===== config.mk =====
export PLATFORM = ihp-sg13g2
export DESIGN_NAME = spi_ram_arbiter
export DESIGN_NICKNAME = d
export VERILOG_FILES = /design/src/rtl/spi_ram_pkg.sv /design/src/rtl/ram_arb_picker.sv /design/src/rtl/spi_ram_arbiter.sv
export SDC_FILE = /design/constraint.sdc
export NUM_CORES = 1
export LEC_CHECK = 0
export BUFFER_PORTS_ARGS = -buffer_cell sg13g2_buf_2
export CORE_MARGIN = 30
export CORE_UTILIZATION = 50
export CTS_CLUSTER_SIZE = 4
export DETAILED_ROUTE_END_ITERATION = 8
export HOLD_SLACK_MARGIN = 0.03
export PLACE_DENSITY_LB_ADDON = 0.1
export SLEW_MARGIN = 20
export SYNTH_ARGS = -nofsm -noshare
export SYNTH_HDL_FRONTEND = slang
export SYNTH_HIERARCHICAL = 1
export SYNTH_SLANG_ARGS = --single-unit

===== constraint.sdc =====
create_clock -name clk -period 1.45 [get_ports clk]
set_input_delay 0.29 -clock clk [delete_from_list [all_inputs] [get_ports clk]]
set_output_delay 0.29 -clock clk [all_outputs]
set_load 0.05 [all_outputs]

===== src/rtl/spi_ram_pkg.sv =====
// Shared types for the SPI/BIST RAM arbiter: FSM states, RAM opcodes and the 10-bit RAM beat.
package spi_ram_pkg;

    localparam int unsigned DATA_W = 8;
    localparam int unsigned BEAT_W = 10;

    typedef enum logic [2:0] {
        IDLE,
        ADDR,
        DATA,
        WAIT_RD,
        RESP
    } state_e;

    localparam logic [1:0] OP_WR_ADDR = 2'b00;
    localparam logic [1:0] OP_WR_DATA = 2'b01;
    localparam logic [1:0] OP_RD_ADDR = 2'b10;
    localparam logic [1:0] OP_RD_DATA = 2'b11;

    typedef struct packed {
        logic [1:0]        op;
        logic [DATA_W-1:0] payload;
    } ram_beat_t;

    function automatic ram_beat_t make_beat(input logic [1:0] op, input logic [DATA_W-1:0] payload);
        ram_beat_t beat;
        beat.op      = op;
        beat.payload = payload;
        return beat;
    endfunction

endpackage


===== src/rtl/ram_arb_picker.sv =====
// Two-way grant: a lone requester always wins; on a tie the favoured index wins.
module ram_arb_picker (
    input  logic [1:0] req_valid,
    input  logic       prio,
    output logic [1:0] grant_c
);

    always_comb begin
        grant_c = req_valid;
        if (&req_valid) begin
            grant_c = prio ? 2'b10 : 2'b01;
        end
    end

endmodule


===== src/rtl/spi_ram_arbiter.sv =====
// Shares the single-port RAM between two requesters and sequences its two-beat command protocol.
// Define SPI_RAM_ARB_RR_EN for round-robin arbitration; otherwise requester 0 has fixed priority.
module spi_ram_arbiter
    import spi_ram_pkg::*;
#(
    parameter int unsigned ADDR_W     = 8,
    parameter int unsigned RD_TIMEOUT = 4
) (
    input  logic                clk,
    input  logic                arst_n,
    input  logic [1:0]          req_valid,
    output logic [1:0]          req_ready,
    input  logic [1:0]          req_we,
    input  logic [2*ADDR_W-1:0] req_addr,
    input  logic [15:0]         req_wdata,
    output logic [1:0]          rsp_valid,
    output logic [7:0]          rsp_rdata,
    output logic                rsp_err,
    output logic [9:0]          ram_din,
    output logic                ram_rx_valid,
    input  logic [7:0]          ram_dout,
    input  logic                ram_tx_valid,
    output logic                busy
);

    localparam int unsigned CNT_W = $clog2(RD_TIMEOUT + 1);
    localparam logic [CNT_W-1:0] CNT_LAST = CNT_W'(RD_TIMEOUT - 1);

    state_e              state_q, state_d;
    logic                owner_q, owner_d;
    logic                we_q, we_d;
    logic [ADDR_W-1:0]   addr_q, addr_d;
    logic [DATA_W-1:0]   wdata_q, wdata_d;
    logic [CNT_W-1:0]    cnt_q, cnt_d;
    ram_beat_t           ram_din_q, ram_din_d;
    logic                ram_rx_valid_q, ram_rx_valid_d;
    logic [1:0]          rsp_valid_q, rsp_valid_d;
    logic [DATA_W-1:0]   rsp_rdata_q, rsp_rdata_d;
    logic                rsp_err_q, rsp_err_d;
    logic                busy_q, busy_d;

    logic [1:0]          grant_c;
    logic                prio_c;
    logic                hs_c;
    logic                sel_c;
    logic                sel_we_c;
    logic [ADDR_W-1:0]   sel_addr_c;
    logic [DATA_W-1:0]   sel_wdata_c;

    ram_arb_picker u_picker (
        .req_valid (req_valid),
        .prio      (prio_c),
        .grant_c   (grant_c)
    );

    // Grant is only exposed while idle and out of reset.
    assign req_ready   = (state_q == IDLE && arst_n) ? grant_c : 2'b00;
    assign hs_c        = |req_ready;
    assign sel_c       = grant_c[1];
    assign sel_we_c    = req_we[sel_c];
    assign sel_addr_c  = sel_c ? req_addr[2*ADDR_W-1:ADDR_W] : req_addr[ADDR_W-1:0];
    assign sel_wdata_c = sel_c ? req_wdata[15:8] : req_wdata[7:0];

`ifdef SPI_RAM_ARB_RR_EN
    logic prio_q, prio_d;

    // Favour whoever was not just granted.
    always_comb begin
        prio_d = prio_q;
        if (hs_c) begin
            prio_d = ~sel_c;
        end
    end

    always_ff @(posedge clk) begin
        if (!arst_n) begin
            prio_q <= 1'b0;
        end else begin
            prio_q <= prio_d;
        end
    end

    assign prio_c = prio_q;
`else
    assign prio_c = 1'b0;
`endif

    always_comb begin
        state_d        = state_q;
        owner_d        = owner_q;
        we_d           = we_q;
        addr_d         = addr_q;
        wdata_d        = wdata_q;
        cnt_d          = cnt_q;
        ram_din_d      = '0;
        ram_rx_valid_d = 1'b0;
        rsp_valid_d    = 2'b00;
        rsp_rdata_d    = '0;
        rsp_err_d      = 1'b0;

        case (state_q)
            IDLE: begin
                if (hs_c) begin
                    owner_d        = sel_c;
                    we_d           = sel_we_c;
                    addr_d         = sel_addr_c;
                    wdata_d        = sel_wdata_c;
                    state_d        = ADDR;
                    ram_rx_valid_d = 1'b1;
                    ram_din_d      = make_beat(sel_we_c ? OP_WR_ADDR : OP_RD_ADDR, DATA_W'(sel_addr_c));
                end
            end
            ADDR: begin
                state_d        = DATA;
                ram_rx_valid_d = 1'b1;
                ram_din_d      = make_beat(we_q ? OP_WR_DATA : OP_RD_DATA, we_q ? wdata_q : '0);
            end
            DATA: begin
                if (we_q) begin
                    state_d     = RESP;
                    rsp_valid_d = owner_q ? 2'b10 : 2'b01;
                end else begin
                    state_d = WAIT_RD;
                    cnt_d   = '0;
                end
            end
            WAIT_RD: begin
                if (ram_tx_valid) begin
                    state_d     = RESP;
                    rsp_valid_d = owner_q ? 2'b10 : 2'b01;
                    rsp_rdata_d = ram_dout;
                end else if (cnt_q == CNT_LAST) begin
                    state_d     = RESP;
                    rsp_valid_d = owner_q ? 2'b10 : 2'b01;
                    rsp_err_d   = 1'b1;
                end else begin
                    cnt_d = cnt_q + CNT_W'(1);
                end
            end
            RESP: begin
                state_d = IDLE;
            end
            default: begin
                state_d = IDLE;
            end
        endcase

        busy_d = (state_d != IDLE);
    end

    always_ff @(posedge clk) begin
        if (!arst_n) begin
            state_q        <= IDLE;
            owner_q        <= 1'b0;
            we_q           <= 1'b0;
            addr_q         <= '0;
            wdata_q        <= '0;
            cnt_q          <= '0;
            ram_din_q      <= '0;
            ram_rx_valid_q <= 1'b0;
            rsp_valid_q    <= 2'b00;
            rsp_rdata_q    <= '0;
            rsp_err_q      <= 1'b0;
            busy_q         <= 1'b0;
        end else begin
            state_q        <= state_d;
            owner_q        <= owner_d;
            we_q           <= we_d;
            addr_q         <= addr_d;
            wdata_q        <= wdata_d;
            cnt_q          <= cnt_d;
            ram_din_q      <= ram_din_d;
            ram_rx_valid_q <= ram_rx_valid_d;
            rsp_valid_q    <= rsp_valid_d;
            rsp_rdata_q    <= rsp_rdata_d;
            rsp_err_q      <= rsp_err_d;
            busy_q         <= busy_d;
        end
    end

    assign ram_din      = ram_din_q;
    assign ram_rx_valid = ram_rx_valid_q;
    assign rsp_valid    = rsp_valid_q;
    assign rsp_rdata    = rsp_rdata_q;
    assign rsp_err      = rsp_err_q;
    assign busy         = busy_q;

endmodule


==> results of run 1 <==
-- power by group --
part | internal, W | total, W | switching [W]
combinational | 0.000185 | 0.000449 | 0.000264
sequential | 0.00160 | 0.00164 | 0.0000421
clock | 0.000229 | 0.000466 | 0.000236
-- worst max path at each step --
| stage | start | to | slack (ps) | cells past startpoint |
|---|---|---|---|---|
| after floorplan | req_valid[0] | ram_din[0] | 4 | 6 |
| final | state_q[0] | req_ready[0] | 140 | 4 |
| after global placement | req_valid[0] | ram_din[1] | 160 | 9 |
| after global routing | state_q[0] | req_ready[0] | 60 | 4 |
| after detailed placement | req_valid[0] | ram_din[5] | 120 | 9 |
| after CTS | state_q[0] | req_ready[0] | 130 | 4 |
-- kinds of logic (layout without fill, tap and decap cells) --
kind of cell,Yosys count,after routing
mux,16,16
other cells,2,41
simple gates,72,72
buf+inv,11,95
compound gates,26,26
flops,39,39
-- sequential cells by signal (all words and copies together), names as in the netlist --
name,count
state_q,3
ram_din,10
ram_rx_valid,1
rsp_valid,2
rsp_err,1
busy,1
wdata_q,8
rsp_rdata,8
cnt_q,3
we_q,1
owner_q,1
-- routing by layer --
metal | up-vias | global-route usage [%]
Metal1 | 793 | -
Metal2 | 588 | 11.8
Metal3 | 25 | 8.05
Metal4 | 0 | 0
Metal5 | - | 0
-- cell usage after synthesis --
master,n
buf_1,4
nand2b_1,6
dfrbpq_1,39
a21o_1,2
and4_1,1
mux2_1,16
nor3_1,4
nand3_1,2
nor2_1,15
and2_1,18
nand3b_1,2
a21oi_1,4
or4_1,1
inv_1,5
nand2b_2,1
buf_8,2
tiehi,1
nand4_1,1
and3_1,2
nor4_2,2
nor2b_1,4
o21ai_1,20
tielo,1
nand2_1,13
-- per-stage QoR --
step / setup slack, ps / utilization (%) / cells / total power [W] / hold WS, ps
after detailed placement: 116 / 65.4 / 279 / 0.00211 / 275
after CTS: 126 / 67.6 / 289 / 0.00258 / 206
after global routing: 63.0 / 67.6 / 289 / 0.00266 / 195
final: 139 / 67.6 / 289 / 0.00256 / 216
after global placement: 158 / 65.4 / 279 / 0.00211 / 271
after floorplan: 3.82 / - / 205 / 0.00198 / 249
-- area by class of cell --
type | count | area (um^2)
clock buffers | 9 | 131
clock inverters | 1 | 5.44
fillers | 307 | 2050
inverters | 5 | 27.2
multi-input cells | 114 | 1190
flip-flops and latches | 39 | 1910
tie cells | 41 | 298
repair buffers | 80 | 709
==> run_results.csv, run 1 <==
group,metric,value,unit
job,drv_cap,0,
critical_path,crit_type,"flip-flop to output pin",
synthesis,synth_top_area_share,59.3,%
critical_path,critPathMaxFanout,8,
synthesis,syn_area_per_cell,19.4,um^2
grt,antenna_found_initial,0,
cts,insertion_delay,220,ps
timing,skew,5.00,ps
critical_path,r2r-start,"state_q[0]",
drt,firstDrtPassIters,4,
hold_path,hold_depth,2,
power,cellPowerDensity,598,mW/mm^2
synthesis,yosys-top-cells-area,"dfrbpq_1, mux2_1, o21ai_1",
critical_path,rr_worst_depth,6,
grt,overflow,0,
hold_path,worstHoldEndpoint,"rsp_rdata[2]",
die,io_pins,72,
die,die-area,0.0197,mm^2
hold_path,worstHoldStart,"ram_dout[2]",
drt,drc,0,
drt,wl_per_cell,24.3,um
hold_path,hold_path_class,"primary input to flip-flop",
synthesis,synth-simple-area-share,20.5,%
cts,root_buffer,"buf_4",
synthesis,synth_compound_area_share,7.55,%
cts,cts_htree_levels,3,
cts,cts-buffers-inserted,9,
drt,antenna_left,0,
drt,dr_wl_metal3,3280,um
timing,setup_tns,0,ps
synthesis,synth_top_cell_by_area,"dfrbpq_1",
grt,first_global_vias,1505,
place,dp_hpwl,5890,um
synthesis,synth_warnings,4,
timing,relSlewSlack,89.4,%
grt,grt_max_degree,9,
timing,drv_fanout,0,
layout,antenna_cells,0,
timing,fin_crit_sh,90.4,%
critical_path,cp_slowest_stage_delay,240,ps
drt,drt-total-wl,7030,um
die,core_region_area,0.00633,mm^2
synthesis,synth_xor_area_share,0,%
cts,cts.clk_slew.worst_paths,40,ps
critical_path,path_delay_family,"simple AND/OR/NAND/NOR gates",
critical_path,worstReg2RegEnd,"ram_din[5]",
drt,wl_metal2,3570,um
drt,num_vias,1406,
timing,final_max_slew_viol_count,0,
die,fp.dieH,140,um
timing,fmax,0.763,GHz
critical_path,crit_path_start_kind,"flip-flop",
critical_path,r2r_setup_slack,270,ps
layout,drive_above_1_share,28.7,%
critical_path,slowest_stage,"dfrbpq_1",
critical_path,critPathCaptureType,"output pin",
die,initial_utilization,50.9,%
timing,rsz0062_at_grt,"no",
synthesis,seq_area_frac_synth,59.3,%
layout,layout_common_cells,"buf_2, dfrbpq_1, tiehi, o21ai_1, and2_1",
synthesis,synth_cells,166,
cts,ctsHoldBuffers,0,
synthesis,netlist_area,0.00322,mm^2
layout,syn2layout_area_growth,32.7,%
critical_path,cp_num_buf_inv,2,
cts,cts_tree,"built",
synthesis,synth_comb_area_leader,"simple AND/OR/NAND/NOR gates",
power,cellLeakagePower,152,nW
synthesis,ys_types,24,
drt,wl_metal4,183,um
timing,final-setup-viol-count,0,
critical_path,cp.required,1160,ps
drt,dr.max_layer_used,"Metal4",
place,port_buffers,71,
layout,finalInstanceArea,0.00427,mm^2
critical_path,crit_chain,"nand2b_2 > or4_1 > inv_1 > buf_2",
cts,clk_path_buf_depth,2,
grt,grt_pass1_wl,10100,um
layout,final_nets,337,
cts,cts_sinks,39,
die,tap_cells,0,
critical_path,worstPathArrival,1020,ps
grt,track_usage,4.86,%
place,dpl_cell_area,0.00414,mm^2
drt,drt_iter0_drc,68,
cts,postCtsSetupBuffers,0,
layout,layout_commonest_cell,"buf_2",
cts,ctsResizeCount,0,
outcome,outcome,"finished clean",
die,fp.dieW,140,um
synthesis,muxShareOfSynthArea,9.01,%
drt,routed_via_density,4.87,
synthesis,ys_ff_latch,39,
timing,layout_min_cycle_time,1310,ps
timing,tightest_slew,267,ps
timing,final-hold-violation-count,0,
power,vdd_ir_drop_max,5.50,mV
die,rows,21,
place,gp_congestion,0.540,
Power figures use the tool's default switching activity.
==> run 2: changes to the inputs <==
--- a/config.mk
+++ b/config.mk
@@ -11,7 +11,7 @@
 export CTS_CLUSTER_SIZE = 4
 export DETAILED_ROUTE_END_ITERATION = 8
 export HOLD_SLACK_MARGIN = 0.03
-export PLACE_DENSITY_LB_ADDON = 0.1
+export PLACE_DENSITY_LB_ADDON = 0.12
 export SLEW_MARGIN = 20
 export SYNTH_ARGS = -nofsm -noshare
 export SYNTH_HDL_FRONTEND = slang
==> run 2 against run 1 <==
Against the previous run:
- first-iteration DRC count up 2.9%
- maximum frequency down 0.72%
- clock skew decreased by 0.65 ps
- total power down 0.57%
==> run_results.csv, run 2 (same netlist as run 1, synthesis figures left out) <==
group,metric,value,unit
outcome,outcome,"finished clean",
cts,ctsHoldBuffers,0,
drt,drc,0,
timing,setup_tns,0,ps
layout,syn2layout_area_growth,32.7,%
layout,antenna_cells,0,
timing,setup_slack,130,ps
cts,ctsResizeCount,0,
hold_path,hold_path_class,"primary input to flip-flop",
cts,cts_tree,"built",
power,switching_share,20.7,%
timing,relSlewSlack,88.1,%
layout,layout.area.seq,0.00191,mm^2
timing,final_max_slew_viol_count,0,
critical_path,worstPathArrival,1030,ps
critical_path,rr_worst_depth,5,
critical_path,r2r-start,"state_q[0]",
grt,first_global_vias,1523,
power,cellPowerDensity,595,mW/mm^2
critical_path,critPathMaxFanout,8,
power,clkPwrFrac,17.7,%
layout,multi_input_area,0.00119,mm^2
power,switchingPower,0.000527,W
drt,drt-total-wl,6750,um
die,io_pins,72,
critical_path,crit_type,"flip-flop to output pin",
timing,final-setup-viol-count,0,
grt,grt_pass1_wl,10100,um
cts,clk_path_buf_depth,2,
grt,grt_max_degree,9,
place,gp_congestion,0.535,
layout,layout_common_cells,"buf_2, dfrbpq_1, tiehi, o21ai_1, and2_1",
power,cellLeakagePower,150,nW
grt,track_usage,4.78,%
place,port_buffers,71,
timing,layout_min_cycle_time,1320,ps
cts,insertion_delay,220,ps
critical_path,cp.required,1160,ps
cts,cts.clk_slew.worst_paths,40,ps
timing,rsz0062_at_grt,"no",
critical_path,worstReg2RegEnd,"wdata_q[5]",
place,dp_hpwl,5810,um
grt,antenna_found_initial,0,
place,pre_cts_ws,73.2,ps
die,core_region_area,0.00633,mm^2
drt,routed_via_density,4.73,
timing,skew,4.36,ps
die,fp.dieW,140,um
cts,cts_htree_levels,3,
die,fp.dieH,140,um
timing,fmax,0.757,GHz
power,pwr-share-comb,17.7,%
job,drv_cap,0,
timing,fin_crit_sh,91.0,%
hold_path,hold_depth,2,
cts,cts_sinks,39,
timing,final-hold-violation-count,0,
layout,finalInstanceArea,0.00428,mm^2
timing,tightest_slew,299,ps
critical_path,critPathCaptureType,"output pin",
power,vdd_ir_drop_max,4.10,mV
die,initial_utilization,50.9,%
drt,drt_iter0_drc,70,
critical_path,crit_start,"state_q[0]",
critical_path,crit_path_start_kind,"flip-flop",
die,tap_cells,0,
critical_path,r2r_setup_slack,220,ps
layout,final_nets,337,
power,seqPwrFrac,64.6,%
layout,largest_reg_flops,10,
layout,drive_above_1_share,29.1,%
cts,postCtsSetupBuffers,0,
hold_path,worstHoldStart,"ram_dout[4]",
hold_path,worstHoldEndpoint,"rsp_rdata[4]",
layout,n_fill_cell,323,
grt,overflow,0,
layout,fin_util,67.6,%
place,dpl_cell_area,0.00414,mm^2
layout,layout_commonest_cell,"buf_2",
drt,wl_per_cell,23.4,um
cts,cts-buffers-inserted,9,
die,rows,21,
drt,firstDrtPassIters,4,
timing,drv_fanout,0,
die,die-area,0.0197,mm^2
cts,root_buffer,"buf_4",
power,power.internal,0.00202,W
drt,antenna_left,0,
drt,num_vias,1368,
[run 2: cell types whose count changed in the layout (fill, tap and decap cells not counted)]
| cell | delta |
|---|---|
| buf_1 | -1 |
| buf_2 | +1 |
[run 2: layer usage]
metal   track usage [%]  wire, um  vias to the layer above  part of all wire [%]
Metal4                0       129                        0                   1.9
Metal1                -         -                      796                     -
Metal3             8.03      3100                       27                    46
Metal5                0         0                        -                     0
Metal2             11.5      3520                      545                    52
[run 2: critical path: stages, from the launching register on]
cell and delay, ps:
dfrbpq_1 250, nand2b_2 180, or4_1 200, inv_1 40
buf_2 150
[run 2: how the worst max path moves through the flow]
| stage | end | slack, ps |
|---|---|---|
| 6_report | req_ready[0] | 130 |
| 3_3_place_gp | wdata_q[5] | 140 |
| 2_1_floorplan | ram_din[0] | 4 |
| 5_1_grt | req_ready[1] | 50 |
| 3_5_place_dp | wdata_q[6] | 70 |
| 4_1_cts | req_ready[1] | 120 |
[run 2: through the flow]
stage          hold slack (ps)  std cells  total power [W]
3_3_place_gp               268        279          0.00211
6_report                   219        289          0.00254
5_1_grt                    202        289          0.00265
3_5_place_dp               267        279          0.00211
4_1_cts                    212        289          0.00257
2_1_floorplan              249        205          0.00198
[run 2: power by group through the flow]
stage	Combinational [W]	Clock [W]	Sequential, W
finish	0.000450	0.000449	0.00164
global route	0.000490	0.000505	0.00165
CTS	0.000455	0.000469	0.00164
detailed placement	0.000453	0	0.00166
global placement	0.000450	0	0.00166
floorplan	0.000230	0	0.00175
[run 2: cell type report]
type / count / area share (%)
Multi-Input combinational cell: 114 / 27.9
Clock inverter: 1 / 0.127
Inverter: 5 / 0.636
Tie cell: 41 / 6.96
Timing Repair Buffer: 80 / 16.6
Clock buffer: 9 / 3.05
Sequential cell: 39 / 44.7
==> run 3: changes to the inputs <==
==> constraint.sdc (replaced) <==
create_clock -name clk -period 1.45 [get_ports clk]
set_input_delay 0.145 -clock clk [delete_from_list [all_inputs] [get_ports clk]]
set_output_delay 0.145 -clock clk [all_outputs]
set_load 0.05 [all_outputs]
==> run 3 against run 2 <==
Against the previous run:
- clock-buffer cell count did not move
- core utilization about the same
- sequential share of layout area is essentially flat
- hold slack worse by 150 ps
- clock power increased by 3%
- combinational power about the same
==> run_results.csv, run 3 (same netlist as run 1, synthesis figures left out) <==
group,metric,value,unit
drt,firstDrtPassIters,4,
die,rows,21,
power,cellPowerDensity,597,mW/mm^2
die,fp.dieW,140,um
drt,routed_via_density,4.72,
timing,drv_fanout,0,
grt,grt_max_degree,9,
place,port_buffers,71,
layout,multi_input_area,0.00119,mm^2
layout,layout.area.seq,0.00191,mm^2
layout,drive_above_1_share,28.7,%
drt,antenna_left,0,
cts,cts_htree_levels,3,
layout,largest_reg_flops,10,
timing,tightest_slew,270,ps
critical_path,critPathMaxFanout,8,
timing,skew,6.08,ps
layout,final_nets,337,
grt,first_global_vias,1449,
die,io_pins,72,
timing,setup_tns,0,ps
outcome,outcome,"finished clean",
critical_path,crit_path_start_kind,"flip-flop",
grt,track_usage,4.80,%
die,core_region_area,0.00633,mm^2
layout,finalInstanceArea,0.00427,mm^2
cts,cts_sinks,39,
timing,relSlewSlack,89.2,%
drt,drt-total-wl,6800,um
power,vdd_ir_drop_max,4.67,mV
die,fp.dieH,140,um
drt,drt_iter0_drc,88,
cts,postCtsSetupBuffers,0,
place,gp_congestion,0.539,
timing,layout_min_cycle_time,1280,ps
critical_path,crit_type,"flip-flop to output pin",
critical_path,cp.required,1310,ps
job,drv_cap,0,
die,die-area,0.0197,mm^2
place,dpl_cell_area,0.00414,mm^2
hold_path,hold_path_class,"primary input to flip-flop",
layout,n_fill_cell,328,
grt,overflow,0,
cts,cts_tree,"built",
layout,layout_common_cells,"buf_2, dfrbpq_1, tiehi, o21ai_1, and2_1",
cts,cts.clk_slew.worst_paths,40,ps
cts,clk_path_buf_depth,2,
critical_path,critPathCaptureType,"output pin",
timing,rsz0062_at_grt,"no",
grt,grt_pass1_wl,9870,um
timing,fmax,0.779,GHz
die,tap_cells,0,
cts,insertion_delay,220,ps
layout,antenna_cells,0,
grt,antenna_found_initial,0,
timing,fin_crit_sh,88.6,%
die,initial_utilization,50.9,%
timing,setup_slack,166,ps
cts,cts-buffers-inserted,9,
power,cellLeakagePower,150,nW
cts,root_buffer,"buf_4",
timing,final_max_slew_viol_count,0,
place,pre_cts_ws,262,ps
cts,ctsResizeCount,0,
place,dp_hpwl,5730,um
cts,ctsHoldBuffers,0,
timing,final-hold-violation-count,0,
critical_path,worstPathArrival,1140,ps
drt,wl_per_cell,23.5,um
power,p_total,0.00255,W
layout,syn2layout_area_growth,32.7,%
layout,layout_commonest_cell,"buf_2",
drt,num_vias,1365,
drt,drc,0,
timing,final-setup-viol-count,0,
-- run 3: cell count changes in the layout (fill, tap and decap cells not counted) --
cell   change
buf_1      +1
buf_2      -1
-- run 3: area by class of cell --
cell class | count | area share, %
multi-input combinational | 114 | 27.9
inverter | 5 | 0.637
clock buffer | 9 | 3.06
clock inverter | 1 | 0.127
timing repair buffer | 80 | 16.6
sequential | 39 | 44.7
tie | 41 | 6.96
-- run 3: power breakdown --
part           total (W)  internal (W)  switching [W]
logic           0.000449      0.000185       0.000264
registers        0.00164       0.00160      0.0000409
clock network   0.000461      0.000229       0.000232
-- run 3: final timing paths --
| check | end | cells after the start | slack, ps | from |
|---|---|---|---|---|
| worst min-delay path | rsp_rdata[3] | 2 | 70 | ram_dout[3] |
| worst min register to register | cnt_q[2] | 1 | 280 | cnt_q[2] |
| worst max-delay path | req_ready[1] | 4 | 170 | state_q[0] |
| worst max register to register | ram_din[2] | 6 | 280 | state_q[0] |
-- run 3: critical path: stages (launching register included) --
cell      delay (ps)
dfrbpq_1         230
nand2b_2         170
nor4_2           150
buf_1            190
buf_2            190
-- run 3: layer usage --
layer   wire length [um]  vias up  track usage [%]
Metal1                 -      793                -
Metal2              3430      548             11.8
Metal3              3160       24             7.88
Metal4               211        0                0
Metal5                 0        -                0
-- run 3: per-stage QoR --
stage	hold WS, ps	utilization, %	std cells
2_1_floorplan	232	-	205
4_1_cts	55.4	67.6	289
3_5_place_dp	276	65.4	279
5_1_grt	40.0	67.6	289
6_report	70.7	67.6	289
3_3_place_gp	270	65.4	279
